This run uses the IHP SG13G2 PDK with a modified .lib file. The gates' delay, capacitance and power values were changed, so the results differ from those of the original IHP SG13G2. The other PDK files (.lef, .gds, wire RC) are unchanged.

<file path="src/rtl/muldiv_unit_if.sv">
`default_nettype none
// ============================================================================
// Module      : muldiv_unit_if
// Description : Request/response handshake bundle for the M-extension unit.
//               The master side issues operations and consumes results; the
//               slave side is the muldiv_unit itself.
// Ports       : req_valid/req_ready/req_funct3/req_a/req_b/req_tag - request
//               flush                                               - kill
//               resp_valid/resp_ready/resp_result/resp_tag          - response
// Revision    : 1.0 - initial release
// ============================================================================
interface muldiv_unit_if #(
  parameter int XLEN  = 32,
  parameter int TAG_W = 5
);
  logic             req_valid;
  logic             req_ready;
  logic [2:0]       req_funct3;
  logic [XLEN-1:0]  req_a;
  logic [XLEN-1:0]  req_b;
  logic [TAG_W-1:0] req_tag;
  logic             flush;
  logic             resp_valid;
  logic             resp_ready;
  logic [XLEN-1:0]  resp_result;
  logic [TAG_W-1:0] resp_tag;

  modport master (
    output req_valid, req_funct3, req_a, req_b, req_tag, flush, resp_ready,
    input  req_ready, resp_valid, resp_result, resp_tag
  );

  modport slave (
    input  req_valid, req_funct3, req_a, req_b, req_tag, flush, resp_ready,
    output req_ready, resp_valid, resp_result, resp_tag
  );
endinterface
`default_nettype wire

</file>
<file path="src/rtl/muldiv_unit.sv">
`default_nettype none
// ============================================================================
// Module      : muldiv_unit
// Description : Multi-cycle RISC-V M-extension unit (MUL/MULH/MULHSU/MULHU/
//               DIV/DIVU/REM/REMU). Radix-2 shift-add multiplier, restoring
//               divider, optional single-cycle multiplier, tag passthrough
//               and flush.
// Ports       : clock   - system clock, rising edge
//               reset_n - asynchronous active-low reset
//               bus     - muldiv_unit_if slave (request, flush, response)
// Revision    : 1.0 - initial release
// ============================================================================
module muldiv_unit #(
  parameter int XLEN     = 32,
  parameter int TAG_W    = 5,
  parameter int FAST_MUL = 0
) (
  input  logic         clock,
  input  logic         reset_n,
  muldiv_unit_if.slave bus
);

  localparam int CNT_W = $clog2(XLEN + 1);

  localparam logic [1:0] ST_IDLE = 2'd0;
  localparam logic [1:0] ST_CALC = 2'd1;
  localparam logic [1:0] ST_DONE = 2'd2;

  localparam logic [XLEN-1:0]  MOST_NEG = {1'b1, {(XLEN-1){1'b0}}};
  localparam logic [CNT_W-1:0] LAST_CNT = CNT_W'(XLEN - 1);

  logic [1:0]        r_state;
  logic [1:0]        w_state_next;
  logic [2:0]        r_op;
  logic              r_neg;
  logic [XLEN-1:0]   r_opb;
  logic [2*XLEN-1:0] r_acc;
  logic [CNT_W-1:0]  r_cnt;
  logic [XLEN-1:0]   r_result;
  logic [TAG_W-1:0]  r_tag;

  // --------------------------------------------------------------------------
  // Final result selection. For multiplies p is the unsigned 2*XLEN product;
  // for divides p holds {remainder, quotient} of the magnitudes.
  // --------------------------------------------------------------------------
  function automatic logic [XLEN-1:0] finish_result(
    input logic [2:0]        op,
    input logic              neg,
    input logic [2*XLEN-1:0] p
  );
    logic [2*XLEN-1:0] pm;
    logic [XLEN-1:0]   sel;
    pm  = neg ? (2*XLEN)'(0) - p : p;
    sel = op[1] ? p[2*XLEN-1:XLEN] : p[XLEN-1:0];
    if (op[2]) begin
      finish_result = neg ? XLEN'(0) - sel : sel;
    end else if (op == 3'd0) begin
      finish_result = pm[XLEN-1:0];
    end else begin
      finish_result = pm[2*XLEN-1:XLEN];
    end
  endfunction

  // --------------------------------------------------------------------------
  // Operand conditioning at accept
  // --------------------------------------------------------------------------
  logic [2:0]        w_f;
  logic              w_a_signed;
  logic              w_b_signed;
  logic              w_sa;
  logic              w_sb;
  logic [XLEN-1:0]   w_abs_a;
  logic [XLEN-1:0]   w_abs_b;
  logic              w_neg;
  logic              w_div0;
  logic              w_ovf;
  logic [XLEN-1:0]   w_special;
  logic              w_fast;
  logic              w_accept;
  logic [2*XLEN-1:0] w_fast_prod;

  assign w_f        = bus.req_funct3;
  assign w_a_signed = (w_f == 3'd1) || (w_f == 3'd2) || (w_f == 3'd4) || (w_f == 3'd6);
  assign w_b_signed = (w_f == 3'd1) || (w_f == 3'd4) || (w_f == 3'd6);
  assign w_sa       = w_a_signed && bus.req_a[XLEN-1];
  assign w_sb       = w_b_signed && bus.req_b[XLEN-1];
  assign w_abs_a    = w_sa ? XLEN'(0) - bus.req_a : bus.req_a;
  assign w_abs_b    = w_sb ? XLEN'(0) - bus.req_b : bus.req_b;
  // Remainder follows the dividend; product and quotient follow sa^sb.
  assign w_neg      = (w_f[2] && w_f[1]) ? w_sa : (w_sa ^ w_sb);

  assign w_div0     = w_f[2] && (bus.req_b == '0);
  // Only DIV (4) and REM (6) are signed divides, both with funct3[0]==0.
  assign w_ovf      = w_f[2] && !w_f[0] && (bus.req_a == MOST_NEG) && (bus.req_b == '1);
  assign w_special  = w_div0 ? (w_f[1] ? bus.req_a : '1)
                             : (w_f[1] ? '0 : bus.req_a);
  assign w_fast     = w_f[2] ? (w_div0 || w_ovf) : (FAST_MUL != 0);
  assign w_accept   = bus.req_valid && (r_state == ST_IDLE) && !bus.flush;

  generate
    if (FAST_MUL != 0) begin : g_fast_mul
      assign w_fast_prod = {{XLEN{1'b0}}, w_abs_a} * {{XLEN{1'b0}}, w_abs_b};
    end else begin : g_iter_mul
      assign w_fast_prod = '0;
    end
  endgenerate

  // --------------------------------------------------------------------------
  // One iteration step. r_acc low half starts as |a| and shifts out:
  //   multiply: r_acc = {partial sum, remaining multiplier bits}
  //   divide  : r_acc = {partial remainder, dividend bits / quotient bits}
  // --------------------------------------------------------------------------
  logic [XLEN:0]     w_mul_sum;
  logic [XLEN:0]     w_div_shift;
  logic [XLEN:0]     w_div_diff;
  logic [2*XLEN-1:0] w_acc_next;
  logic              w_last;

  assign w_mul_sum   = {1'b0, r_acc[2*XLEN-1:XLEN]} + (r_acc[0] ? {1'b0, r_opb} : '0);
  assign w_div_shift = r_acc[2*XLEN-1:XLEN-1];
  assign w_div_diff  = w_div_shift - {1'b0, r_opb};
  assign w_last      = (r_cnt == LAST_CNT);

  always_comb begin
    w_acc_next = r_acc;
    if (r_op[2]) begin
      // Restoring step: keep the trial difference only if it did not borrow.
      if (!w_div_diff[XLEN]) begin
        w_acc_next = {w_div_diff[XLEN-1:0], r_acc[XLEN-2:0], 1'b1};
      end else begin
        w_acc_next = {w_div_shift[XLEN-1:0], r_acc[XLEN-2:0], 1'b0};
      end
    end else begin
      w_acc_next = {w_mul_sum, r_acc[XLEN-1:1]};
    end
  end

  // --------------------------------------------------------------------------
  // FSM: state register / next state / outputs
  // --------------------------------------------------------------------------
  always_ff @(posedge clock or negedge reset_n) begin
    if (!reset_n) begin
      r_state <= ST_IDLE;
    end else begin
      r_state <= w_state_next;
    end
  end

  always_comb begin
    w_state_next = r_state;
    if (bus.flush) begin
      w_state_next = ST_IDLE;
    end else begin
      case (r_state)
        ST_IDLE: if (bus.req_valid) w_state_next = w_fast ? ST_DONE : ST_CALC;
        ST_CALC: if (w_last)         w_state_next = ST_DONE;
        ST_DONE: if (bus.resp_ready) w_state_next = ST_IDLE;
        default:                     w_state_next = ST_IDLE;
      endcase
    end
  end

  always_comb begin
    bus.req_ready  = (r_state == ST_IDLE);
    bus.resp_valid = (r_state == ST_DONE);
  end

  assign bus.resp_result = r_result;
  assign bus.resp_tag    = r_tag;

  // --------------------------------------------------------------------------
  // Datapath registers
  // --------------------------------------------------------------------------
  always_ff @(posedge clock or negedge reset_n) begin
    if (!reset_n) begin
      r_op     <= '0;
      r_neg    <= 1'b0;
      r_opb    <= '0;
      r_acc    <= '0;
      r_cnt    <= '0;
      r_result <= '0;
      r_tag    <= '0;
    end else if (w_accept) begin
      r_op  <= w_f;
      r_tag <= bus.req_tag;
      r_neg <= w_neg;
      r_opb <= w_abs_b;
      r_acc <= {{XLEN{1'b0}}, w_abs_a};
      r_cnt <= '0;
      if (w_fast) begin
        r_result <= w_f[2] ? w_special : finish_result(w_f, w_neg, w_fast_prod);
      end
    end else if ((r_state == ST_CALC) && !bus.flush) begin
      r_acc <= w_acc_next;
      r_cnt <= r_cnt + CNT_W'(1);
      if (w_last) begin
        r_result <= finish_result(r_op, r_neg, w_acc_next);
      end
    end
  end

endmodule
`default_nettype wire

</file>
<file path="src/flat_wrapper.sv">
// flat-port wrapper written by rule: the top's interface ports become plain ports
module muldiv_unit_flat 
#(
  parameter int XLEN     = 32,
  parameter int TAG_W    = 5,
  parameter int FAST_MUL = 0
)
  (clock, reset_n, bus_req_valid, bus_req_funct3, bus_req_a, bus_req_b, bus_req_tag, bus_flush, bus_resp_ready, bus_req_ready, bus_resp_valid, bus_resp_result, bus_resp_tag);
  muldiv_unit_if #(.XLEN(XLEN), .TAG_W(TAG_W)) bus_i ();
  input  logic clock;
  input  logic reset_n;
  input wire logic [$bits(bus_i.req_valid)-1:0] bus_req_valid;
  input wire logic [$bits(bus_i.req_funct3)-1:0] bus_req_funct3;
  input wire logic [$bits(bus_i.req_a)-1:0] bus_req_a;
  input wire logic [$bits(bus_i.req_b)-1:0] bus_req_b;
  input wire logic [$bits(bus_i.req_tag)-1:0] bus_req_tag;
  input wire logic [$bits(bus_i.flush)-1:0] bus_flush;
  input wire logic [$bits(bus_i.resp_ready)-1:0] bus_resp_ready;
  output wire logic [$bits(bus_i.req_ready)-1:0] bus_req_ready;
  output wire logic [$bits(bus_i.resp_valid)-1:0] bus_resp_valid;
  output wire logic [$bits(bus_i.resp_result)-1:0] bus_resp_result;
  output wire logic [$bits(bus_i.resp_tag)-1:0] bus_resp_tag;
  assign bus_i.req_valid = bus_req_valid;
  assign bus_i.req_funct3 = bus_req_funct3;
  assign bus_i.req_a = bus_req_a;
  assign bus_i.req_b = bus_req_b;
  assign bus_i.req_tag = bus_req_tag;
  assign bus_i.flush = bus_flush;
  assign bus_i.resp_ready = bus_resp_ready;
  assign bus_req_ready = bus_i.req_ready;
  assign bus_resp_valid = bus_i.resp_valid;
  assign bus_resp_result = bus_i.resp_result;
  assign bus_resp_tag = bus_i.resp_tag;
  muldiv_unit #(.XLEN(XLEN), .TAG_W(TAG_W), .FAST_MUL(FAST_MUL)) u_core (.clock(clock), .reset_n(reset_n), .bus(bus_i));
endmodule
</file>
<file path="config.mk">
export PLATFORM = ihp-sg13g2
export DESIGN_NAME = muldiv_unit_flat
export DESIGN_NICKNAME = d
export VERILOG_FILES = /design/src/rtl/muldiv_unit_if.sv /design/src/rtl/muldiv_unit.sv /design/src/flat_wrapper.sv
export SDC_FILE = /design/constraint.sdc
export NUM_CORES = 1
export LEC_CHECK = 0
export ABC_AREA = 1
export BUFFER_PORTS_ARGS = -buffer_cell sg13g2_buf_2
export CAP_MARGIN = 20
export CORE_ASPECT_RATIO = 1.2
export CORE_MARGIN = 20
export CORE_UTILIZATION = 44
export CTS_CLUSTER_SIZE = 4
export DETAILED_ROUTE_END_ITERATION = 12
export GPL_ROUTABILITY_DRIVEN = 0
export GPL_TIMING_DRIVEN = 0
export LIB_FILES = /design/modified/sg13g2_stdcell_typ_1p20V_25C.lib
export PLACE_DENSITY_LB_ADDON = 0.05
export RECOVER_POWER = 25
export SYNTH_ARGS = -nofsm -noshare
export SYNTH_HDL_FRONTEND = slang
export SYNTH_SLANG_ARGS = --single-unit
</file>
<file path="constraint.sdc">
create_clock -name clock -period 5.7 [get_ports clock]
set_input_delay 0.285 -clock clock [delete_from_list [all_inputs] [get_ports clock]]
set_output_delay 0.285 -clock clock [all_outputs]
set_load 0.02 [all_outputs]
</file>
<file path="ihp-sg13g2_excerpts/config.mk">
# Excerpt of ihp-sg13g2/config.mk
# The design's config.mk overrides what is set with ?=.
export DONT_USE_CELLS += \
sg13g2_lgcp_1 \
sg13g2_sighold \
sg13g2_slgcp_1 \
sg13g2_dfrbp_2
export MIN_ROUTING_LAYER    ?= Metal2
export MAX_ROUTING_LAYER    ?= Metal5
</file>
<file path="ihp-sg13g2_excerpts/tech.lef">
# Excerpt of ihp-sg13g2/lef/sg13g2_tech.lef
LAYER Metal2
  TYPE ROUTING ;
  DIRECTION VERTICAL ;
  PITCH 0.48 ;
  WIDTH 0.20 ;
END Metal2
LAYER Metal3
  TYPE ROUTING ;
  DIRECTION HORIZONTAL ;
  PITCH 0.42 ;
  WIDTH 0.20 ;
END Metal3
LAYER Metal4
  TYPE ROUTING ;
  DIRECTION VERTICAL ;
  PITCH 0.48 ;
  WIDTH 0.20 ;
END Metal4
LAYER Metal5
  TYPE ROUTING ;
  DIRECTION HORIZONTAL ;
  PITCH 0.42 ;
  WIDTH 0.20 ;
END Metal5
# Excerpt of ihp-sg13g2/lef/sg13g2_stdcell.lef
SITE CoreSite
  CLASS CORE ;
  SIZE 0.48 BY 3.78 ;
END CoreSite
</file>
<file path="ihp-sg13g2_excerpts/setRC.tcl">
# Excerpt of ihp-sg13g2/setRC.tcl
# kohm/um and pF/um, for estimates until the routed wires are extracted.
set_layer_rc -layer Metal2 -resistance 2.53519E-03 -capacitance 1.69121E-04
set_layer_rc -layer Metal3 -resistance 1.54329E-03 -capacitance 1.82832E-04
set_layer_rc -layer Metal4 -resistance 6.31424E-04 -capacitance 1.66454E-04
set_layer_rc -layer Metal5 -resistance 6.84051E-04 -capacitance 8.57431E-05
set_wire_rc -signal -resistance 2.07259E-03 -capacitance 1.73072E-04
set_wire_rc -clock -resistance 2.48603E-03 -capacitance 1.44812E-04
</file>
<file path="ihp-sg13g2_excerpts/modified/cells.lib">
/* modified .lib: these are not the original PDK's values */
/* Excerpt of the modified library that the flow read. Cells: for some kinds of gate, the type with
   the most total area after synthesis (run 1). Some cells of the worst setup path after synthesis
   (run 1) are included. Some of that path's arcs have their delay table, with only the index points
   near the path's slews and loads. Further tables are examples, with their first few index points
   only. Everything else is left out. */
/* /design/modified/sg13g2_stdcell_typ_1p20V_25C.lib (modified) */
library (sg13g2_stdcell_typ_1p20V_25C) {
  delay_model : table_lookup;
  capacitive_load_unit (1,pf);
  leakage_power_unit : "1pW";
  time_unit : "1ns";
  voltage_unit : "1V";
  nom_voltage : 1.2;
  power_lut_template (POWER_7x7ds1) {
    variable_1 : input_transition_time;
    variable_2 : total_output_net_capacitance;
  }
  lu_table_template (TIMING_DELAY_7x7ds1) {
    variable_1 : input_net_transition;
    variable_2 : total_output_net_capacitance;
  }
  power_lut_template (passive_POWER_7x1ds1) {
    variable_1 : input_transition_time;
  }
  cell (sg13g2_a21o_1) {
    area : 12.7008;
    cell_leakage_power : 91.8117;
    pin (X) {
      direction : "output";
      function : "((A1*A2)+B1)";
      timing () {
        related_pin : "A1";
        timing_sense : positive_unate;
        timing_type : combinational;
        cell_rise (TIMING_DELAY_7x7ds1) {
          index_1 ("0.0186, 0.0966");
          index_2 ("0.001, 0.0234");
          values ( \
            "0.113884, 0.213559", \
            "0.164467, 0.264317" \
          );
        }
      }
    }
    pin (A1) {
      direction : "input";
      capacitance : 0.00220124;
    }
    pin (A2) {
      direction : "input";
      capacitance : 0.00227395;
    }
    pin (B1) {
      direction : "input";
      capacitance : 0.00213162;
    }
  }
  cell (sg13g2_and2_1) {
    area : 9.072;
    cell_leakage_power : 110.088;
    pin (X) {
      direction : "output";
      function : "(A*B)";
      timing () {
        related_pin : "A";
        timing_sense : positive_unate;
        timing_type : combinational;
        cell_rise (TIMING_DELAY_7x7ds1) {
          index_1 ("0.0186, 0.0966, 0.174");
          index_2 ("0.001, 0.0234, 0.039");
          values ( \
            "0.0828719, 0.168853, 0.223481", \
            "0.123109, 0.210306, 0.26484", \
            "0.149514, 0.237744, 0.29256" \
          );
        }
      }
    }
    pin (A) {
      direction : "input";
      capacitance : 0.00287309;
    }
    pin (B) {
      direction : "input";
      capacitance : 0.00286582;
    }
  }
  cell (sg13g2_buf_1) {
    area : 7.2576;
    cell_leakage_power : 91.5631;
    pin (X) {
      direction : "output";
      function : "A";
    }
    pin (A) {
      direction : "input";
      capacitance : 0.00219549;
    }
  }
  cell (sg13g2_buf_8) {
    area : 23.5872;
    pin (X) {
      direction : "output";
      function : "A";
      timing () {
        related_pin : "A";
        timing_sense : positive_unate;
        timing_type : combinational;
        cell_rise (TIMING_DELAY_7x7ds1) {
          index_1 ("0.0186, 0.0966");
          index_2 ("0.001, 0.1872");
          values ( \
            "0.0743076, 0.171186", \
            "0.124592, 0.223034" \
          );
        }
      }
    }
    pin (A) {
      direction : "input";
      capacitance : 0.00830881;
    }
  }
  cell (sg13g2_dfrbpq_1) {
    area : 48.9888;
    cell_leakage_power : 464.57;
    pin (Q) {
      direction : "output";
      function : "IQ";
      timing () {
        related_pin : "CLK";
        timing_sense : non_unate;
        timing_type : rising_edge;
        cell_rise (TIMING_DELAY_7x7ds1) {
          index_1 ("0.0186, 0.0966, 0.174");
          index_2 ("0.001, 0.0234");
          values ( \
            "0.168817, 0.23928", \
            "0.209394, 0.280478", \
            "0.237116, 0.30807" \
          );
        }
      }
    }
    pin (CLK) {
      direction : "input";
      capacitance : 0.00232653;
      internal_power () {
        rise_power (passive_POWER_7x1ds1) {
          index_1 ("0.0186, 0.0966");
          values ( \
            "0.00640714, 0.00618309" \
          );
        }
      }
    }
    pin (D) {
      direction : "input";
      capacitance : 0.00119248;
    }
    pin (RESET_B) {
      direction : "input";
      capacitance : 0.00427279;
    }
    ff (IQ,IQN) {
      clear : "RESET_B'";
      clocked_on : "CLK";
      next_state : "D";
    }
  }
  cell (sg13g2_inv_1) {
    area : 5.4432;
    cell_leakage_power : 33.3917;
    pin (Y) {
      direction : "output";
      function : "!(A)";
    }
    pin (A) {
      direction : "input";
      capacitance : 0.00215059;
    }
  }
  cell (sg13g2_inv_2) {
    area : 7.2576;
    pin (Y) {
      direction : "output";
      function : "!(A)";
      timing () {
        related_pin : "A";
        timing_sense : negative_unate;
        timing_type : combinational;
        cell_rise (TIMING_DELAY_7x7ds1) {
          index_1 ("0.0186, 0.0966");
          index_2 ("0.001, 0.0468, 0.078");
          values ( \
            "0.0227099, 0.107064, 0.161987", \
            "0.0427526, 0.160929, 0.218055" \
          );
        }
      }
    }
    pin (A) {
      direction : "input";
      capacitance : 0.00425616;
    }
  }
  cell (sg13g2_mux2_1) {
    area : 18.144;
    cell_leakage_power : 187.218;
    pin (X) {
      direction : "output";
      function : "(!S*A0)+(S*A1)";
      timing () {
        related_pin : "A0";
        timing_sense : positive_unate;
        timing_type : combinational;
        cell_rise (TIMING_DELAY_7x7ds1) {
          index_1 ("0.0186, 0.0966, 0.174");
          index_2 ("0.001, 0.0234");
          values ( \
            "0.111978, 0.212073", \
            "0.162314, 0.262881", \
            "0.196567, 0.2984" \
          );
        }
      }
    }
    pin (A0) {
      direction : "input";
      capacitance : 0.00300299;
    }
    pin (A1) {
      direction : "input";
      capacitance : 0.00311538;
    }
    pin (S) {
      direction : "input";
      capacitance : 0.00545433;
    }
  }
  cell (sg13g2_nand2_1) {
    area : 7.2576;
    cell_leakage_power : 59.3093;
    pin (Y) {
      direction : "output";
      function : "!(A*B)";
      internal_power () {
        related_pin : "B";
        rise_power (POWER_7x7ds1) {
          index_1 ("0.0186, 0.0966");
          index_2 ("0.001, 0.0234, 0.039");
          values ( \
            "0.00117007, 0.00125857, 0.00124377", \
            "0.00107857, 0.00117692, 0.00118003" \
          );
        }
      }
    }
    pin (A) {
      direction : "input";
      capacitance : 0.00308795;
    }
    pin (B) {
      direction : "input";
      capacitance : 0.00318659;
    }
  }
  cell (sg13g2_nand2b_1) {
    area : 9.072;
    pin (Y) {
      direction : "output";
      function : "!(!A_N*B)";
      timing () {
        related_pin : "A_N";
        timing_sense : positive_unate;
        timing_type : combinational;
        cell_fall (TIMING_DELAY_7x7ds1) {
          index_1 ("0.0186, 0.0966");
          index_2 ("0.001, 0.0234");
          values ( \
            "0.0469877, 0.119014", \
            "0.0711436, 0.143615" \
          );
        }
      }
    }
    pin (A_N) {
      direction : "input";
      capacitance : 0.00239913;
    }
    pin (B) {
      direction : "input";
      capacitance : 0.00323715;
    }
  }
  cell (sg13g2_nor2_1) {
    area : 7.2576;
    cell_leakage_power : 53.9003;
    pin (Y) {
      direction : "output";
      function : "!(A+B)";
    }
    pin (A) {
      direction : "input";
      capacitance : 0.00297987;
    }
    pin (B) {
      direction : "input";
      capacitance : 0.00286068;
    }
  }
  cell (sg13g2_nor2_2) {
    area : 10.8864;
    pin (Y) {
      direction : "output";
      function : "!(A+B)";
      timing () {
        related_pin : "B";
        timing_sense : negative_unate;
        timing_type : combinational;
        cell_rise (TIMING_DELAY_7x7ds1) {
          index_1 ("0.0186, 0.0966");
          index_2 ("0.001, 0.0234");
          values ( \
            "0.0403792, 0.129112", \
            "0.0670604, 0.173215" \
          );
        }
      }
    }
    pin (A) {
      direction : "input";
      capacitance : 0.00568725;
    }
    pin (B) {
      direction : "input";
      capacitance : 0.00549223;
    }
  }
  cell (sg13g2_o21ai_1) {
    area : 9.072;
    cell_leakage_power : 105.111;
    pin (Y) {
      direction : "output";
      function : "!((A1+A2)*B1)";
      timing () {
        related_pin : "A1";
        timing_sense : negative_unate;
        timing_type : combinational;
        cell_rise (TIMING_DELAY_7x7ds1) {
          index_1 ("0.0186, 0.0966, 0.174");
          index_2 ("0.001, 0.0234");
          values ( \
            "0.0534732, 0.178902", \
            "0.0762786, 0.204826", \
            "0.0911072, 0.227012" \
          );
        }
      }
      internal_power () {
        related_pin : "B1";
        rise_power (POWER_7x7ds1) {
          index_1 ("0.0186, 0.0966, 0.174");
          index_2 ("0.001, 0.0234, 0.039");
          values ( \
            "0.00117378, 0.00152972, 0.00152444", \
            "0.00106748, 0.00136613, 0.00139314", \
            "0.00117025, 0.00126587, 0.00136038" \
          );
        }
      }
    }
    pin (A1) {
      direction : "input";
      capacitance : 0.00377614;
    }
    pin (A2) {
      direction : "input";
      capacitance : 0.00374147;
    }
    pin (B1) {
      direction : "input";
      capacitance : 0.00359479;
    }
  }
  cell (sg13g2_or2_1) {
    area : 9.072;
    cell_leakage_power : 81.5754;
    pin (X) {
      direction : "output";
      function : "(A+B)";
      timing () {
        related_pin : "A";
        timing_sense : positive_unate;
        timing_type : combinational;
        cell_rise (TIMING_DELAY_7x7ds1) {
          index_1 ("0.0186, 0.0966, 0.174");
          index_2 ("0.001, 0.0234");
          values ( \
            "0.0755314, 0.163937", \
            "0.125331, 0.214438", \
            "0.157446, 0.247718" \
          );
        }
      }
    }
    pin (A) {
      direction : "input";
      capacitance : 0.00266625;
    }
    pin (B) {
      direction : "input";
      capacitance : 0.00248089;
    }
  }
  cell (sg13g2_xnor2_1) {
    area : 14.5152;
    cell_leakage_power : 175.29;
    pin (Y) {
      direction : "output";
      function : "!(A^B)";
      timing () {
        related_pin : "A";
        timing_sense : non_unate;
        timing_type : combinational;
        cell_rise (TIMING_DELAY_7x7ds1) {
          index_1 ("0.0186, 0.0966, 0.174");
          index_2 ("0.001, 0.0234");
          values ( \
            "0.0440608, 0.150996", \
            "0.0663696, 0.177052", \
            "0.0802282, 0.199557" \
          );
        }
      }
    }
    pin (A) {
      direction : "input";
      capacitance : 0.00522826;
    }
    pin (B) {
      direction : "input";
      capacitance : 0.00473213;
    }
  }
}
</file>
# results with the modified .lib
=== After elaboration in Yosys (flattened, before gate mapping) ===
Index checks and enable logic that the tools add are counted.

* Muxes and demuxes: 30
* Reduce and logical (&&, ||, !) cells: 25
* Add/sub/neg operators: 7
* Equal/unequal tests: 13
* Bitwise logic cells: 1

{| class="wikitable"
|+ Operators with widths
! kind !! count
|-
| $mux W32 || 15
|-
| $mux W64 || 5
|-
| $sub A1 B32 Y32 const A || 3
|-
| $eq A32 B32 Y1 const B || 2
|-
| $sub A1 B64 Y64 const A || 1
|-
| $add A32 B33 Y33 || 1
|-
| $sub A33 B32 Y33 || 1
|-
| $logic_not A32 Y1 || 1
|-
| $mux W6 || 2
|-
| $logic_and A1 B1 Y1 || 10
|-
| $mux W2 || 5
|-
| $add A6 B1 Y6 const B || 1
|-
| $eq A3 B3 Y1 const B || 2
|-
| $eq A6 B5 Y1 const B || 1
|-
| $logic_or A1 B1 Y1 || 6
|-
| $ne A3 B3 Y1 const B || 2
|-
| $pmux W2 S3 || 1
|-
| $reduce_and A3 Y1 || 2
|-
| $reduce_bool A2 Y1 || 2
|-
| $eq A3 B1 Y1 const B || 1
|-
| $eq A3 B2 Y1 const B || 1
|-
| $logic_not A3 Y1 || 1
|-
| $ne A3 B2 Y1 const B || 1
|-
| $eq A2 B1 Y1 const B || 1
|-
| other kinds (6) || 8
|}

* Output and inout bits: 39
* Bits in registers: 145
* Bits of input ports: 77

=== Depth between registers and ports, before layout ===
Gate-level depths: netlist (run 1).

* Word-level depth: 10
* Mapped depth: 62
* Depth with buffers taken out: 60

=== Worst setup path after synthesis (run 1) ===
Ideal clock, no wire load.

* Kind: register -> register
* Start: register u_core.r_acc[33]
* End: register u_core.r_result[30], in the netlist u_core.bus.resp_result[30]
* Cell stages (with the launch flop): 60
* Required time: 5.577 ns
* Path slack: 2.258 ns
* Setup time: 0.123 ns
* Path buffers: 2
* Data arrival time: 3.319 ns
* Cell sequence: dfrbpq_1 > buf_8 > inv_4 > nand2_2 > inv_4 > nor2_2 > nand2_2 > nand2_2 > nand3_1 > nand2_2 > nand3_1 > nand2_2 > nand3_1 > nand2_2 > nand3_1 > nand2_2 > nand3_1 > nand2_2 > [24 not listed] > inv_4 > nand2_2 > nor2_2 > nand3_1 > nor2_2 > nand2_2 > inv_4 > nand3_1 > nand2_2 > nand4_1 > nand2b_1 > nand3_1 > nand2b_2 > nand2_2 > nand2_2 > nand2_2 > nand2_2 > inv_2

* Word-level cells in the longest chain between the ends: 10
* Elaborated cells on any way between the ends: 14
* Classes of those cells: add/sub (4); mux (10)

{| class="wikitable"
|+ RTL lines
! item !! line !! RTL
|-
| start: declaration || muldiv_unit.sv:37 || <nowiki>logic [2*XLEN-1:0] r_acc;</nowiki>
|-
| start signal: assignment || muldiv_unit.sv:188 || <nowiki>r_acc <= {{XLEN{1'b0}}, w_abs_a};</nowiki>
|-
| start signal: assignment || muldiv_unit.sv:194 || <nowiki>r_acc <= w_acc_next;</nowiki>
|-
| $sub A33 B32 Y33 || muldiv_unit.sv:121 || <nowiki>assign w_div_diff = w_div_shift - {1'b0, r_opb};</nowiki>
|-
| $mux W64 || muldiv_unit.sv:128 || <nowiki>if (!w_div_diff[XLEN]) begin</nowiki>
|-
| $mux W64 * || muldiv_unit.sv:126 || <nowiki>if (r_op[2]) begin</nowiki>
|-
| $sub A1 B64 Y64 / $mux W32 (equally long branches) || muldiv_unit.sv:53, muldiv_unit.sv:54 ||
|-
| $mux W64 / $sub A1 B32 Y32 (equally long branches) || muldiv_unit.sv:53, muldiv_unit.sv:56 ||
|-
| $mux W32, on equally long branches || muldiv_unit.sv:57, muldiv_unit.sv:56 ||
|-
| $mux W32 * || muldiv_unit.sv:55 || <nowiki>if (op[2]) begin</nowiki>
|-
| $mux W32 * || muldiv_unit.sv:196 || <nowiki>if (w_last) begin</nowiki>
|-
| $mux W32 * || muldiv_unit.sv:193 || <nowiki>end else if ((r_state == ST_CALC) && !bus.flush) begin</nowiki>
|-
| $mux W32 * || muldiv_unit.sv:183 || <nowiki>end else if (w_accept) begin</nowiki>
|-
| end signal: assignment || muldiv_unit.sv:191 || <nowiki>r_result <= w_f[2] ? w_special : finish_result(w_f, w_neg, w_fast_prod);</nowiki>
|-
| end signal: assignment || muldiv_unit.sv:197 || <nowiki>r_result <= finish_result(r_op, r_neg, w_acc_next);</nowiki>
|-
| end: declaration || muldiv_unit.sv:39 || <nowiki>logic [XLEN-1:0] r_result;</nowiki>
|}

Every way passes the cells marked *; elsewhere a longest branch is shown, timed or not. The select of a mux whose other input is x is not followed.
A chain may end at the register's enable or synchronous reset.

=== Worst setup path in the final report (run 1) ===
* Start: register u_core.r_op[2]
* End: register u_core.r_result[20], in the netlist u_core.bus.resp_result[20]

* Word-level cells in the longest chain between the ends: 8
* Elaborated cells on any way between the ends: 12
* Classes of those cells: add/sub (2); mux (9); reduce/logical (1)

{| class="wikitable"
|+ RTL lines
! item !! line !! RTL
|-
| start: declaration || muldiv_unit.sv:34 || <nowiki>logic [2:0] r_op;</nowiki>
|-
| start signal: assignment || muldiv_unit.sv:184 || <nowiki>r_op <= w_f;</nowiki>
|-
| $mux W64 || muldiv_unit.sv:126 ||
|-
| $sub A1 B64 Y64 / $mux W32 (equally long branches) || muldiv_unit.sv:53, muldiv_unit.sv:54 ||
|-
| $mux W64 / $sub A1 B32 Y32 (equally long branches) || muldiv_unit.sv:53, muldiv_unit.sv:56 ||
|-
| $mux W32, on equally long branches || muldiv_unit.sv:57, muldiv_unit.sv:56 ||
|-
| $mux W32 * || muldiv_unit.sv:55 ||
|-
| $mux W32 * || muldiv_unit.sv:196 ||
|-
| $mux W32 * || muldiv_unit.sv:193 ||
|-
| $mux W32 * || muldiv_unit.sv:183 ||
|}

Marks and branches as above.

=== Cells and area after synthesis (run 1), for the excerpt's cell types ===
{| class="wikitable"
|+ Instances and area
! cell !! count !! total area (um^2)
|-
| dfrbpq_1 || 145 || 7103.4
|-
| nand2_1 || 666 || 4833.6
|-
| o21ai_1 || 414 || 3755.8
|-
| inv_1 || 399 || 2171.8
|-
| xnor2_1 || 82 || 1190.2
|-
| buf_1 || 159 || 1154.0
|-
| nand2b_1 || 84 || 762.0
|-
| a21o_1 || 56 || 711.2
|-
| nor2_1 || 37 || 268.5
|-
| and2_1 || 24 || 217.7
|-
| buf_8 || 5 || 117.9
|-
| or2_1 || 13 || 117.9
|-
| mux2_1 || 5 || 90.7
|-
| inv_2 || 11 || 79.8
|-
| nor2_2 || 4 || 43.5
|-
| types not in the excerpt (18) || 557 || 5446.6
|-
| total || 2661 || 28065.0
|}

=== Slew, load and delay along the worst setup path after synthesis (run 1) ===
Ideal clock, no wire load.

* Kind: register -> register
* Clock arrival at the launching flip-flop: 0.0000 ns

{| class="wikitable"
|+ Arcs
! cell !! timing arc !! transitions !! input slew (ns) !! load (pF) !! cell delay (ns) !! output arrival (ns)
|-
| dfrbpq_1 || CLK->Q || rise->rise || 0.0000 || 0.0084 || 0.1825 || 0.1825
|-
| buf_8 || A->X || rise->rise || 0.0494 || 0.0266 || 0.1076 || 0.2901
|-
| inv_4 || A->Y || rise->fall || 0.0374 || 0.0096 || 0.0329 || 0.3230
|-
| nand2_2 || A->Y || fall->rise || 0.0214 || 0.0086 || 0.0242 || 0.3471
|-
| inv_4 || A->Y || rise->fall || 0.0292 || 0.0076 || 0.0288 || 0.3759
|-
| nor2_2 || B->Y || fall->rise || 0.0179 || 0.0118 || 0.0828 || 0.4587
|-
| nand2_2 || B->Y || rise->fall || 0.0856 || 0.0059 || 0.0494 || 0.5081
|-
| nand2_2 || A->Y || fall->rise || 0.0277 || 0.0053 || 0.0218 || 0.5299
|-
| nand3_1 || A->Y || rise->fall || 0.0200 || 0.0090 || 0.0698 || 0.5997
|-
| nand2_2 || A->Y || fall->rise || 0.0746 || 0.0053 || 0.0312 || 0.6309
|-
| nand3_1 || A->Y || rise->fall || 0.0241 || 0.0090 || 0.0710 || 0.7019
|-
| nand2_2 || A->Y || fall->rise || 0.0762 || 0.0053 || 0.0315 || 0.7334
|-
| [36 not listed] || - || - || - || - || - || -
|-
| inv_4 || A->Y || fall->rise || 0.0475 || 0.0102 || 0.0378 || 2.8097
|-
| nand3_1 || A->Y || rise->fall || 0.0296 || 0.0148 || 0.0992 || 2.9089
|-
| nand2_2 || A->Y || fall->rise || 0.1096 || 0.0234 || 0.0650 || 2.9740
|-
| nand4_1 || A->Y || rise->fall || 0.0539 || 0.0055 || 0.0791 || 3.0530
|-
| nand2b_1 || A_N->Y || fall->fall || 0.0764 || 0.0030 || 0.0715 || 3.1245
|-
| nand3_1 || A->Y || fall->rise || 0.0280 || 0.0061 || 0.0327 || 3.1572
|-
| nand2b_2 || B->Y || rise->fall || 0.0417 || 0.0059 || 0.0339 || 3.1910
|-
| nand2_2 || B->Y || fall->rise || 0.0261 || 0.0061 || 0.0258 || 3.2168
|-
| nand2_2 || A->Y || rise->fall || 0.0237 || 0.0059 || 0.0300 || 3.2468
|-
| nand2_2 || A->Y || fall->rise || 0.0268 || 0.0061 || 0.0225 || 3.2694
|-
| nand2_2 || A->Y || rise->fall || 0.0211 || 0.0042 || 0.0266 || 3.2960
|-
| inv_2 || A->Y || fall->rise || 0.0202 || 0.0012 || 0.0235 || 3.3194
|}

* Data arrival time: 3.3194 ns
* Required time: 5.5774 ns
* Path slack: 2.2580 ns

# results with the modified .lib
==> impl_metrics.env, run 1 <==
export IMPL_fin_util=0.5122
export IMPL_syn_inst=2661
export IMPL_gr_total_overflow=0
export IMPL_grtUsageTotal=0.1386
export IMPL_drt_initial_drc_count=1649
export IMPL_slowest_stage="buf_1"
export IMPL_yosys_mux_area_fraction=0.003233
export IMPL_power_density_cell_area_nw_per_um2=148.5
export IMPL_ys_ff_latch=145
export IMPL_fin_tns_setup_ns=0
export IMPL_slowest_delay_ns=0.43
export IMPL_place_worst_setup_slack_ns=0.3770
export IMPL_worstMarginPinSlew_ns=0.5582
export IMPL_peakVddDrop_mv=15.27
export IMPL_post_route_drc_count=0
export IMPL_status="finished with violations"
export IMPL_grt_pass1_wl_mm=131.6
export IMPL_n_tap_cell=0
export IMPL_finalClockSkew_ns=0.01269
export IMPL_rsz0062_at_grt="no"
export IMPL_path_buf_inv=17
export IMPL_synth_nets=2738
export IMPL_clock_path_buffers=3
export IMPL_nNetsFinal=3056
export IMPL_postLayoutSetupSlackWorst_ns=0.3036
export IMPL_drive_gt1_frac=0.08824
export IMPL_required_ns=6.11
export IMPL_arrival_ns=5.80
export IMPL_ys_types=33
export IMPL_postRouteAntennaNets=0
export IMPL_crit_type="reg2reg"
export IMPL_cts_root_buf="buf_8"
export IMPL_maxCapViolations=0
export IMPL_cp_max_fo=8
export IMPL_grt_pass1_vias=17800
export IMPL_ys_seq_area_frac=0.2531
export IMPL_setup_viol=0
export IMPL_hpwl_mm=76.71
export IMPL_cp_end_kind="register"
export IMPL_rows=72
export IMPL_die_area_um2=85670
export IMPL_crit_chain="buf_2 -> buf_1 -> inv_1 -> buf_1 -> buf_1 -> buf_1 -> buf_1 -> buf_1 -> buf_1 -> buf_1 -> nand3_1 -> buf_1 -> inv_1 -> buf_1 -> buf_1 -> buf_1 -> buf_1 -> nand3_1 -> nand3_1 -> nand2_1 -> nand2_1 -> nand3_1 -> o21ai_1 -> inv_1"
export IMPL_synth_xor_area_share=0.05379
export IMPL_drtPass1Iterations=7
export IMPL_routedWlPerCell_um=30.34
export IMPL_grt_start_max_net_pins=17
export IMPL_synth_area_um2=28070
export IMPL_dieWidth_um=270.6
export IMPL_total_leakage_power_uw=1.197
export IMPL_start_kind="register"
export IMPL_cts_buffers=49
export IMPL_via_count=18930
export IMPL_antenna_found_initial=0
export IMPL_synthSimpleGateAreaFrac=0.3858
export IMPL_hold_ws_ns=0.04046
export IMPL_cp_common_cell="buf_1"
export IMPL_post_route_period_util=0.9467
export IMPL_cts_setup_buffers=0
export IMPL_port_buffers=105
export IMPL_clock_latency_ns=0.54
export IMPL_n_antenna_cell=0
export IMPL_initial_utilization=0.4485
export IMPL_synth_comb_area_leader="simple AND/OR/NAND/NOR gates"
export IMPL_via_per_inst=6.326
export IMPL_violations="max-fanout violations"
export IMPL_crit_family="buffers and inverters"
export IMPL_synth_area_per_cell_um2=10.55
export IMPL_cts_tree="built"
export IMPL_cts_clk_slew_worst_paths_ns=0.04
export IMPL_slew_headroom=0.7774
export IMPL_drv_slew=0
export IMPL_layout_min_cycle_time_ns=5.396
export IMPL_fill_cells=4029
export IMPL_coreArea_um2=62580
export IMPL_drv_fanout=1
export IMPL_ys_warn_count=1
export IMPL_pin_count=116
export IMPL_hp_class="in2reg"
export IMPL_synth_compound_area_frac=0.1645
export IMPL_die_h_um=316.7
export IMPL_cts_sinks=145
export IMPL_syn_to_final_growth_pct=14.20
export IMPL_max_freq_mhz=185.3
export IMPL_finalHoldViolCount=0
export IMPL_drt_total_wl_mm=90.78
export IMPL_h_tree_depth=5
cells in the mapped netlist:
cell type	number	area [µm²]
nor4_1	4	43.55
nor2_1	37	268.5
nor3_1	10	90.72
nand2_1	666	4834
buf_2	24	217.7
and3_1	1	12.70
a22oi_1	5	54.24
a21oi_1	9	81.65
nand4_1	40	435.5
dfrbpq_1	145	7103
nor2_2	4	43.55
a221oi_1	1	14.52
nand3_1	373	3384
xor2_1	22	319.3
buf_8	5	117.9
nand2b_1	84	762.0
a21o_1	56	711.2
nand3b_1	14	177.8
inv_1	399	2172
mux2_1	5	90.72
buf_1	159	1154
nand2_2	36	391.9
nand2b_2	1	14.52
or2_1	13	117.9
and2_1	24	217.7
inv_4	9	97.98
xnor2_1	82	1190
inv_8	1	18.14
buf_4	4	58.06
nor3_2	1	16.33
o21ai_1	414	3756
inv_2	11	79.83
nor2b_1	2	18.14
cells by family (layout without fill, tap and decap cells):
family          Yosys count  count (layout)
flops                   145             145
compound gates          485             485
mux                       5               5
xor+xnor                104             104
buf+inv                 612             943
simple gates           1310            1310
stage by stage:
stage	std cells	instance area (µm²)	total power (µW)
4_1_cts	2992	32050	4718
3_5_place_dp	2904	30020	3765
3_3_place_gp	2766	29020	3651
6_report	2992	32050	4760
5_1_grt	2992	32050	5173
2_1_floorplan	2661	28070	2902
tightest hold or removal path, cell delays in order:
cell and delay [ns]:
buf_2 0.08, inv_1 0.06, xnor2_1 0.07, o21ai_1 0.04
registers in the layout, summed over array words and instances (netlist names):
name and cells:
u_core.r_acc 64, u_core.bus.resp_result 32, u_core.r_opb 32, u_core.r_cnt 6, u_core.bus.resp_tag 5, u_core.r_op 3, u_core.r_state 2, u_core.r_neg 1
repair_timing:
action                    4_1_cts  5_1_grt
resized for setup               0        0
hold buffers                   24        0
hold endpoints to repair       22        0
worst paths after layout:
kind                                     start                    endpoint  slack (ns)  cells past startpoint
worst min register to register  u_core.r_op[0]              u_core.r_op[0]        0.30                      2
max in group asynchronous              reset_n             u_core.r_acc[5]        4.15                      5
worst min-delay path             bus_req_b[17]            u_core.r_opb[17]        0.04                      4
worst max register to register  u_core.r_op[2]  u_core.bus.resp_result[20]        0.30                     24
worst max-delay path            u_core.r_op[2]  u_core.bus.resp_result[20]        0.30                     24
min in group asynchronous              reset_n                u_core.r_neg        0.43                      2
final cells by class:
| class | instances | area (µm²) | area share |
|---|---|---|---|
| multi-input combinational | 1904 | 17050 | 0.5319 |
| sequential | 145 | 7103 | 0.2216 |
| inverter | 420 | 2368 | 0.07388 |
| timing repair buffer | 267 | 2344 | 0.07314 |
| clock buffer | 64 | 1640 | 0.05118 |
| buffer | 192 | 1548 | 0.04829 |
metal layers:
metal | routed length (µm) | vias up | global-route usage
Metal1 | - | 9249 | -
Metal2 | 43640 | 8636 | 0.3544
Metal3 | 36360 | 1017 | 0.1973
Metal4 | 10680 | 24 | 0.02276
Metal5 | 101 | - | 0
where the power goes:
part	internal, µW	switching (µW)	total, µW
Sequential	967	71.8	1040
Clock	532	394	927
Combinational	705	2090	2790
cell usage in the layout, fill, tap and decap left out, drive strengths merged:
| cell | n |
|---|---|
| a21o | 56 |
| a21oi | 9 |
| a221oi | 1 |
| a22oi | 5 |
| and2 | 24 |
| and3 | 1 |
| buf | 499 |
| dfrbpq | 145 |
| dlygate4sd3 | 24 |
| inv | 420 |
| mux2 | 5 |
| nand2 | 702 |
| nand2b | 85 |
| nand3 | 373 |
| nand3b | 14 |
| nand4 | 40 |
| nor2 | 41 |
| nor2b | 2 |
| nor3 | 11 |
| nor4 | 4 |
| o21ai | 414 |
| or2 | 13 |
| xnor2 | 82 |
| xor2 | 22 |
No activity file was read; power rests on OpenSTA's default activity.
==> run 2: changes to the inputs <==
--- a/config.mk
+++ b/config.mk
@@ -8,7 +8,7 @@
 export ABC_AREA = 1
 export BUFFER_PORTS_ARGS = -buffer_cell sg13g2_buf_2
 export CAP_MARGIN = 20
-export CORE_ASPECT_RATIO = 1.2
+export CORE_ASPECT_RATIO = 1.75
 export CORE_MARGIN = 20
 export CORE_UTILIZATION = 44
 export CTS_CLUSTER_SIZE = 4
# results with the modified .lib
==> impl_metrics.env, run 2 (same netlist as run 1, synthesis figures left out) <==
export IMPL_dieWidth_um=230.9
export IMPL_cp_common_cell="buf_1"
export IMPL_status="finished with violations"
export IMPL_violations="max-fanout violations"
export IMPL_cp_end_kind="register"
export IMPL_post_route_drc_count=0
export IMPL_hpwl_mm=80.13
export IMPL_port_buffers=105
export IMPL_n_tap_cell=0
export IMPL_drv_fanout=1
export IMPL_post_route_period_util=0.9385
export IMPL_post_place_cells=2903
export IMPL_slew_headroom=0.7866
export IMPL_rsz0062_at_grt="no"
export IMPL_finalHoldViolCount=0
export IMPL_worstMarginPinSlew_ns=0.5351
export IMPL_h_tree_depth=5
export IMPL_start_kind="register"
export IMPL_total_leakage_power_uw=1.208
export IMPL_metal2_length_mm=46.63
export IMPL_switching_share=0.5202
export IMPL_cts_setup_buffers=0
export IMPL_drive_gt1_frac=0.08521
export IMPL_grtUsageTotal=0.1436
export IMPL_coreArea_um2=62670
export IMPL_cts_tree="built"
export IMPL_clock_latency_ns=0.42
export IMPL_arrival_ns=5.64
export IMPL_finalClockSkew_ns=0.01907
export IMPL_maxCapViolations=0
export IMPL_slowest_delay_ns=0.42
export IMPL_gr_total_overflow=0
export IMPL_cts_sinks=145
export IMPL_power_density_cell_area_nw_per_um2=157.5
export IMPL_max_freq_mhz=186.9
export IMPL_drt_initial_drc_count=1613
export IMPL_final_common_cell="nand2_1"
export IMPL_via_count=19230
export IMPL_clockPowerShare=0.244
export IMPL_cts_root_buf="buf_16"
export IMPL_syn_to_final_growth_pct=15.38
export IMPL_cts_buffers=49
export IMPL_largest_reg_flops=64
export IMPL_grt_pass1_wl_mm=135.6
export IMPL_stdcell_count=2969
export IMPL_die_area_um2=86390
export IMPL_crit_chain="buf_2 -> buf_1 -> inv_1 -> buf_1 -> buf_1 -> buf_2 -> buf_1 -> buf_1 -> buf_1 -> buf_1 -> nand3_1 -> buf_1 -> inv_1 -> buf_1 -> buf_2 -> buf_1 -> buf_1 -> nand3_1 -> nand3_1 -> nand4_1 -> o21ai_1 -> inv_1"
export IMPL_cp_max_fo=8
export IMPL_drt_total_wl_mm=94.23
export IMPL_die_h_um=374.1
export IMPL_slowest_stage="buf_1"
export IMPL_pwr_share_seq=0.204
export IMPL_grt_start_max_net_pins=17
export IMPL_drv_slew=0
export IMPL_combinationalPowerShare=0.552
export IMPL_drtPass1Iterations=5
export IMPL_switchingPower_uw=2652
export IMPL_peakVddDrop_mv=5.918
export IMPL_setup_viol=0
export IMPL_crit_type="reg2reg"
export IMPL_via_per_inst=6.478
export IMPL_n_antenna_cell=0
export IMPL_initial_utilization=0.4478
export IMPL_layout_common_cells="666 x nand2_1, 414 x o21ai_1, 399 x inv_1"
export IMPL_postRouteAntennaNets=0
export IMPL_routedWlPerCell_um=31.74
export IMPL_wl_metal4_mm=15.39
export IMPL_fin_tns_setup_ns=0
export IMPL_grt_pass1_vias=17630
export IMPL_clock_path_buffers=3
export IMPL_antenna_found_initial=1
export IMPL_nNetsFinal=3033
export IMPL_p_int_uw=2445
export IMPL_required_ns=5.99
export IMPL_largest_register="u_core.r_acc"
export IMPL_hp_class="in2reg"
export IMPL_route_metal3_wl_mm=32.11
export IMPL_pin_count=116
export IMPL_cts_clk_slew_worst_paths_ns=0.03
export IMPL_layout_min_cycle_time_ns=5.349
export IMPL_rows=87
==> run 2: cell count changes in the layout (fill, tap and decap cells not counted), sizes merged <==
cell,delta
dlygate4sd3,-22
buf,-1
==> run 2: final timing paths <==
path                            cells past startpoint                         to  slack, ns            from
worst max-delay path                               22  u_core.bus.resp_result[2]       0.35  u_core.r_op[2]
worst min-delay path                                3           u_core.r_opb[31]       0.10   bus_req_b[31]
worst max register to register                     22  u_core.bus.resp_result[2]       0.35  u_core.r_op[2]
worst min register to register                      2             u_core.r_op[0]       0.29  u_core.r_op[0]
max in group asynchronous                           6               u_core.r_neg       3.69         reset_n
min in group asynchronous                           3            u_core.r_cnt[2]       0.76         reset_n
==> run 2: final cells by class <==
| class | count | area, µm² |
|---|---|---|
| timing repair buffer | 244 | 1958 |
| fill | 3948 | 30290 |
| inverter | 420 | 2368 |
| multi-input combinational | 1904 | 17050 |
| clock buffer | 64 | 2359 |
| sequential | 145 | 7103 |
| buffer | 192 | 1548 |
==> run 2: worst max-delay path: cells and delay by family (launching register included) <==
family | cells | cell delay (ns)
simple gates | 4 | 0.44
buf+inv | 17 | 4.52
flops | 1 | 0.18
compound gates | 1 | 0.06
==> run 2: metal layers <==
layer,global-route usage,share of wire,vias up
Metal1,-,-,9214
Metal2,0.3932,0.49,8769
Metal3,0.1699,0.34,1236
Metal4,0.04427,0.16,15
Metal5,0,0.0010,-
==> run 2: power groups by stage <==
stage               sequential [µW]  combinational, µW  clock [µW]
floorplan                      1030               1870           0
global placement               1050               2610           0
detailed placement             1050               2750           0
CTS                            1040               2770        1250
global route                   1050               3140        1300
finish                         1040               2820        1250
==> run 2: timing repair <==
| action | 4_1_cts | 5_1_grt |
|---|---|---|
| endpoints found under the hold margin | 2 | 0 |
| setup endpoints to repair | 0 | 22 |
| hold buffers | 2 | 0 |
| resized for setup | 0 | 4 |
==> run 2: through the flow <==
| stage | util | worst slack (ns) | hold WS [ns] | total power [µW] | cell area, µm² |
|---|---|---|---|---|---|
| 6_report | 0.5167 | 0.3508 | 0.1015 | 5099 | 32380 |
| 5_1_grt | 0.5167 | 0.09188 | 0.04641 | 5501 | 32380 |
| 4_1_cts | 0.5171 | 0.1370 | 0.03555 | 5058 | 32400 |
| 3_5_place_dp | 0.4789 | 0.07195 | 0.2775 | 3791 | 30010 |
| 3_3_place_gp | 0.4630 | 1.069 | 0.2807 | 3661 | 29020 |
| 2_1_floorplan | - | 2.258 | 0.2629 | 2902 | 28070 |
==> run 3: changes to the inputs <==
--- a/config.mk
+++ b/config.mk
@@ -7,17 +7,16 @@
 export LEC_CHECK = 0
 export ABC_AREA = 1
 export BUFFER_PORTS_ARGS = -buffer_cell sg13g2_buf_2
-export CAP_MARGIN = 20
 export CORE_ASPECT_RATIO = 1.75
 export CORE_MARGIN = 20
 export CORE_UTILIZATION = 44
 export CTS_CLUSTER_SIZE = 4
 export DETAILED_ROUTE_END_ITERATION = 12
-export GPL_ROUTABILITY_DRIVEN = 0
+export GPL_ROUTABILITY_DRIVEN = 1
 export GPL_TIMING_DRIVEN = 0
 export LIB_FILES = /design/modified/sg13g2_stdcell_typ_1p20V_25C.lib
 export PLACE_DENSITY_LB_ADDON = 0.05
-export RECOVER_POWER = 25
+export RECOVER_POWER = 100
 export SYNTH_ARGS = -nofsm -noshare
 export SYNTH_HDL_FRONTEND = slang
 export SYNTH_SLANG_ARGS = --single-unit
# results with the modified .lib
==> impl_metrics.env, run 3 (same netlist as run 1, synthesis figures left out) <==
export IMPL_antenna_found_initial=1
export IMPL_n_tap_cell=0
export IMPL_status="finished with violations"
export IMPL_hpwl_mm=80.13
export IMPL_crit_type="reg2reg"
export IMPL_finalHoldViolCount=0
export IMPL_route_metal3_wl_mm=32.23
export IMPL_postRouteAntennaNets=0
export IMPL_violations="max-fanout violations"
export IMPL_holdPathStages=3
export IMPL_coreArea_um2=62670
export IMPL_post_route_period_util=0.9429
export IMPL_cts_buffers=49
export IMPL_drtPass1Iterations=5
export IMPL_post_route_drc_count=0
export IMPL_cp_max_fo=8
export IMPL_grt_pass1_vias=17630
export IMPL_power_density_cell_area_nw_per_um2=157.6
export IMPL_required_ns=5.99
export IMPL_gr_total_overflow=0
export IMPL_fin_tns_setup_ns=0
export IMPL_via_per_inst=6.470
export IMPL_n_antenna_cell=0
export IMPL_dieWidth_um=230.9
export IMPL_reg2reg_setup_slack_ns=0.33
export IMPL_die_h_um=374.1
export IMPL_fin_util=0.5154
export IMPL_largest_register="u_core.r_acc"
export IMPL_die_area_um2=86390
export IMPL_rows=87
export IMPL_peakVddDrop_mv=5.803
export IMPL_start_kind="register"
export IMPL_grt_pass1_wl_mm=135.6
export IMPL_initial_utilization=0.4478
export IMPL_max_freq_mhz=186.1
export IMPL_setup_viol=0
export IMPL_via_count=19210
export IMPL_grt_start_max_net_pins=17
export IMPL_worstMarginPinSlew_ns=0.5591
export IMPL_port_buffers=105
export IMPL_hp_start="bus_req_b[31]"
export IMPL_cts_sinks=145
export IMPL_maxCapViolations=0
export IMPL_arrival_ns=5.67
export IMPL_largest_reg_flops=64
export IMPL_pin_count=116
export IMPL_cp_end_kind="register"
export IMPL_finalClockSkew_ns=0.02080
export IMPL_clock_path_buffers=3
export IMPL_final_common_cell="nand2_1"
export IMPL_rsz0062_at_grt="no"
export IMPL_reg2reg_depth=22
export IMPL_drt_initial_drc_count=1651
export IMPL_hold_ws_ns=0.1018
export IMPL_grtUsageTotal=0.1436
export IMPL_reg2reg_to="u_core.bus.resp_result[2]"
export IMPL_drive_gt1_frac=0.07208
export IMPL_clock_latency_ns=0.42
export IMPL_cts_tree="built"
export IMPL_metal2_length_mm=46.67
export IMPL_total_leakage_power_uw=1.207
export IMPL_layout_min_cycle_time_ns=5.375
export IMPL_cts_setup_buffers=0
export IMPL_hp_class="in2reg"
export IMPL_gp_congestion=0.5327
export IMPL_wl_metal4_mm=15.32
export IMPL_critical_path_reg2reg_startpoint="u_core.r_op[2]"
export IMPL_drv_fanout=1
export IMPL_h_tree_depth=5
export IMPL_min_to="u_core.r_opb[31]"
export IMPL_nNetsFinal=3033
export IMPL_drt_total_wl_mm=94.28
export IMPL_drv_slew=0
export IMPL_layout_common_cells="671 x nand2_1, 414 x o21ai_1, 401 x inv_1"
export IMPL_slew_headroom=0.7770
export IMPL_cts_clk_slew_worst_paths_ns=0.03
export IMPL_routedWlPerCell_um=31.75
export IMPL_cts_root_buf="buf_16"
export IMPL_syn_to_final_growth_pct=15.08
[run 3: cell types whose count changed in the layout (fill, tap and decap cells not counted)]
cell | before | now
buf_1 | 308 | 340
buf_2 | 132 | 101
nand2_1 | 666 | 671
nand2_2 | 36 | 31
inv_1 | 399 | 401
inv_2 | 11 | 9
buf_4 | 4 | 3
[run 3: worst max-delay path by stage]
| stage | endpoint | from | slack [ns] |
|---|---|---|---|
| 3_5_place_dp | u_core.bus.resp_result[2] | u_core.r_op[2] | 0.07 |
| 5_1_grt | u_core.bus.resp_result[31] | u_core.r_opb[2] | 0.05 |
| 6_report | u_core.bus.resp_result[2] | u_core.r_op[2] | 0.33 |
| 3_3_place_gp | u_core.bus.resp_result[31] | u_core.r_acc[33] | 1.07 |
| 4_1_cts | u_core.bus.resp_result[2] | u_core.r_op[2] | 0.14 |
| 2_1_floorplan | u_core.bus.resp_result[30] | u_core.r_acc[33] | 2.26 |
[run 3: layer usage]
layer	part of all wire	track usage	vias up
Metal5	0.00064	0	-
Metal3	0.34	0.1699	1248
Metal2	0.49	0.3932	8745
Metal4	0.16	0.04427	10
Metal1	-	-	9207
[run 3: power by group]
| part | internal (µW) | switching (µW) |
|---|---|---|
| Clock | 776 | 467 |
| Sequential | 968 | 70.0 |
| Combinational | 695 | 2110 |
[run 3: layout make-up]
class,count,area (µm²)
timing repair buffer,244,1912
inverter,420,2364
fill,3969,30370
clock buffer,64,2359
multi-input combinational,1904,17030
buffer,192,1530
sequential,145,7103
[run 3: what timing repair did]
item                                    in CTS  in global routing
endpoints found under the setup margin       0                 22
endpoints found under the hold margin        2                  0
hold buffers                                 2                  0
resized for setup                            0                  4
[run 3: through the flow]
stage	area [µm²]	total power [µW]	std cells	setup slack [ns]
6_report	32300	5090	2969	0.3254
5_1_grt	32300	5490	2969	0.04616
4_1_cts	32400	5058	2969	0.1370
3_5_place_dp	30010	3791	2903	0.07195
3_3_place_gp	29020	3661	2766	1.069
2_1_floorplan	28070	2902	2661	2.258
[run 3: worst max-delay path: stages, from the launching register on]
cell and delay [ns]:
dfrbpq_1 0.18, buf_1 0.13, buf_1 0.28, inv_1 0.11, buf_1 0.19, buf_1 0.29, buf_2 0.31, buf_1 0.25
buf_1 0.36, buf_1 0.29, buf_1 0.36, nand3_1 0.09, buf_1 0.32, inv_1 0.28, buf_1 0.33, buf_2 0.36
buf_1 0.23, buf_1 0.42, nand3_1 0.13, nand3_1 0.08, nand4_1 0.15, o21ai_1 0.06, inv_1 0.05
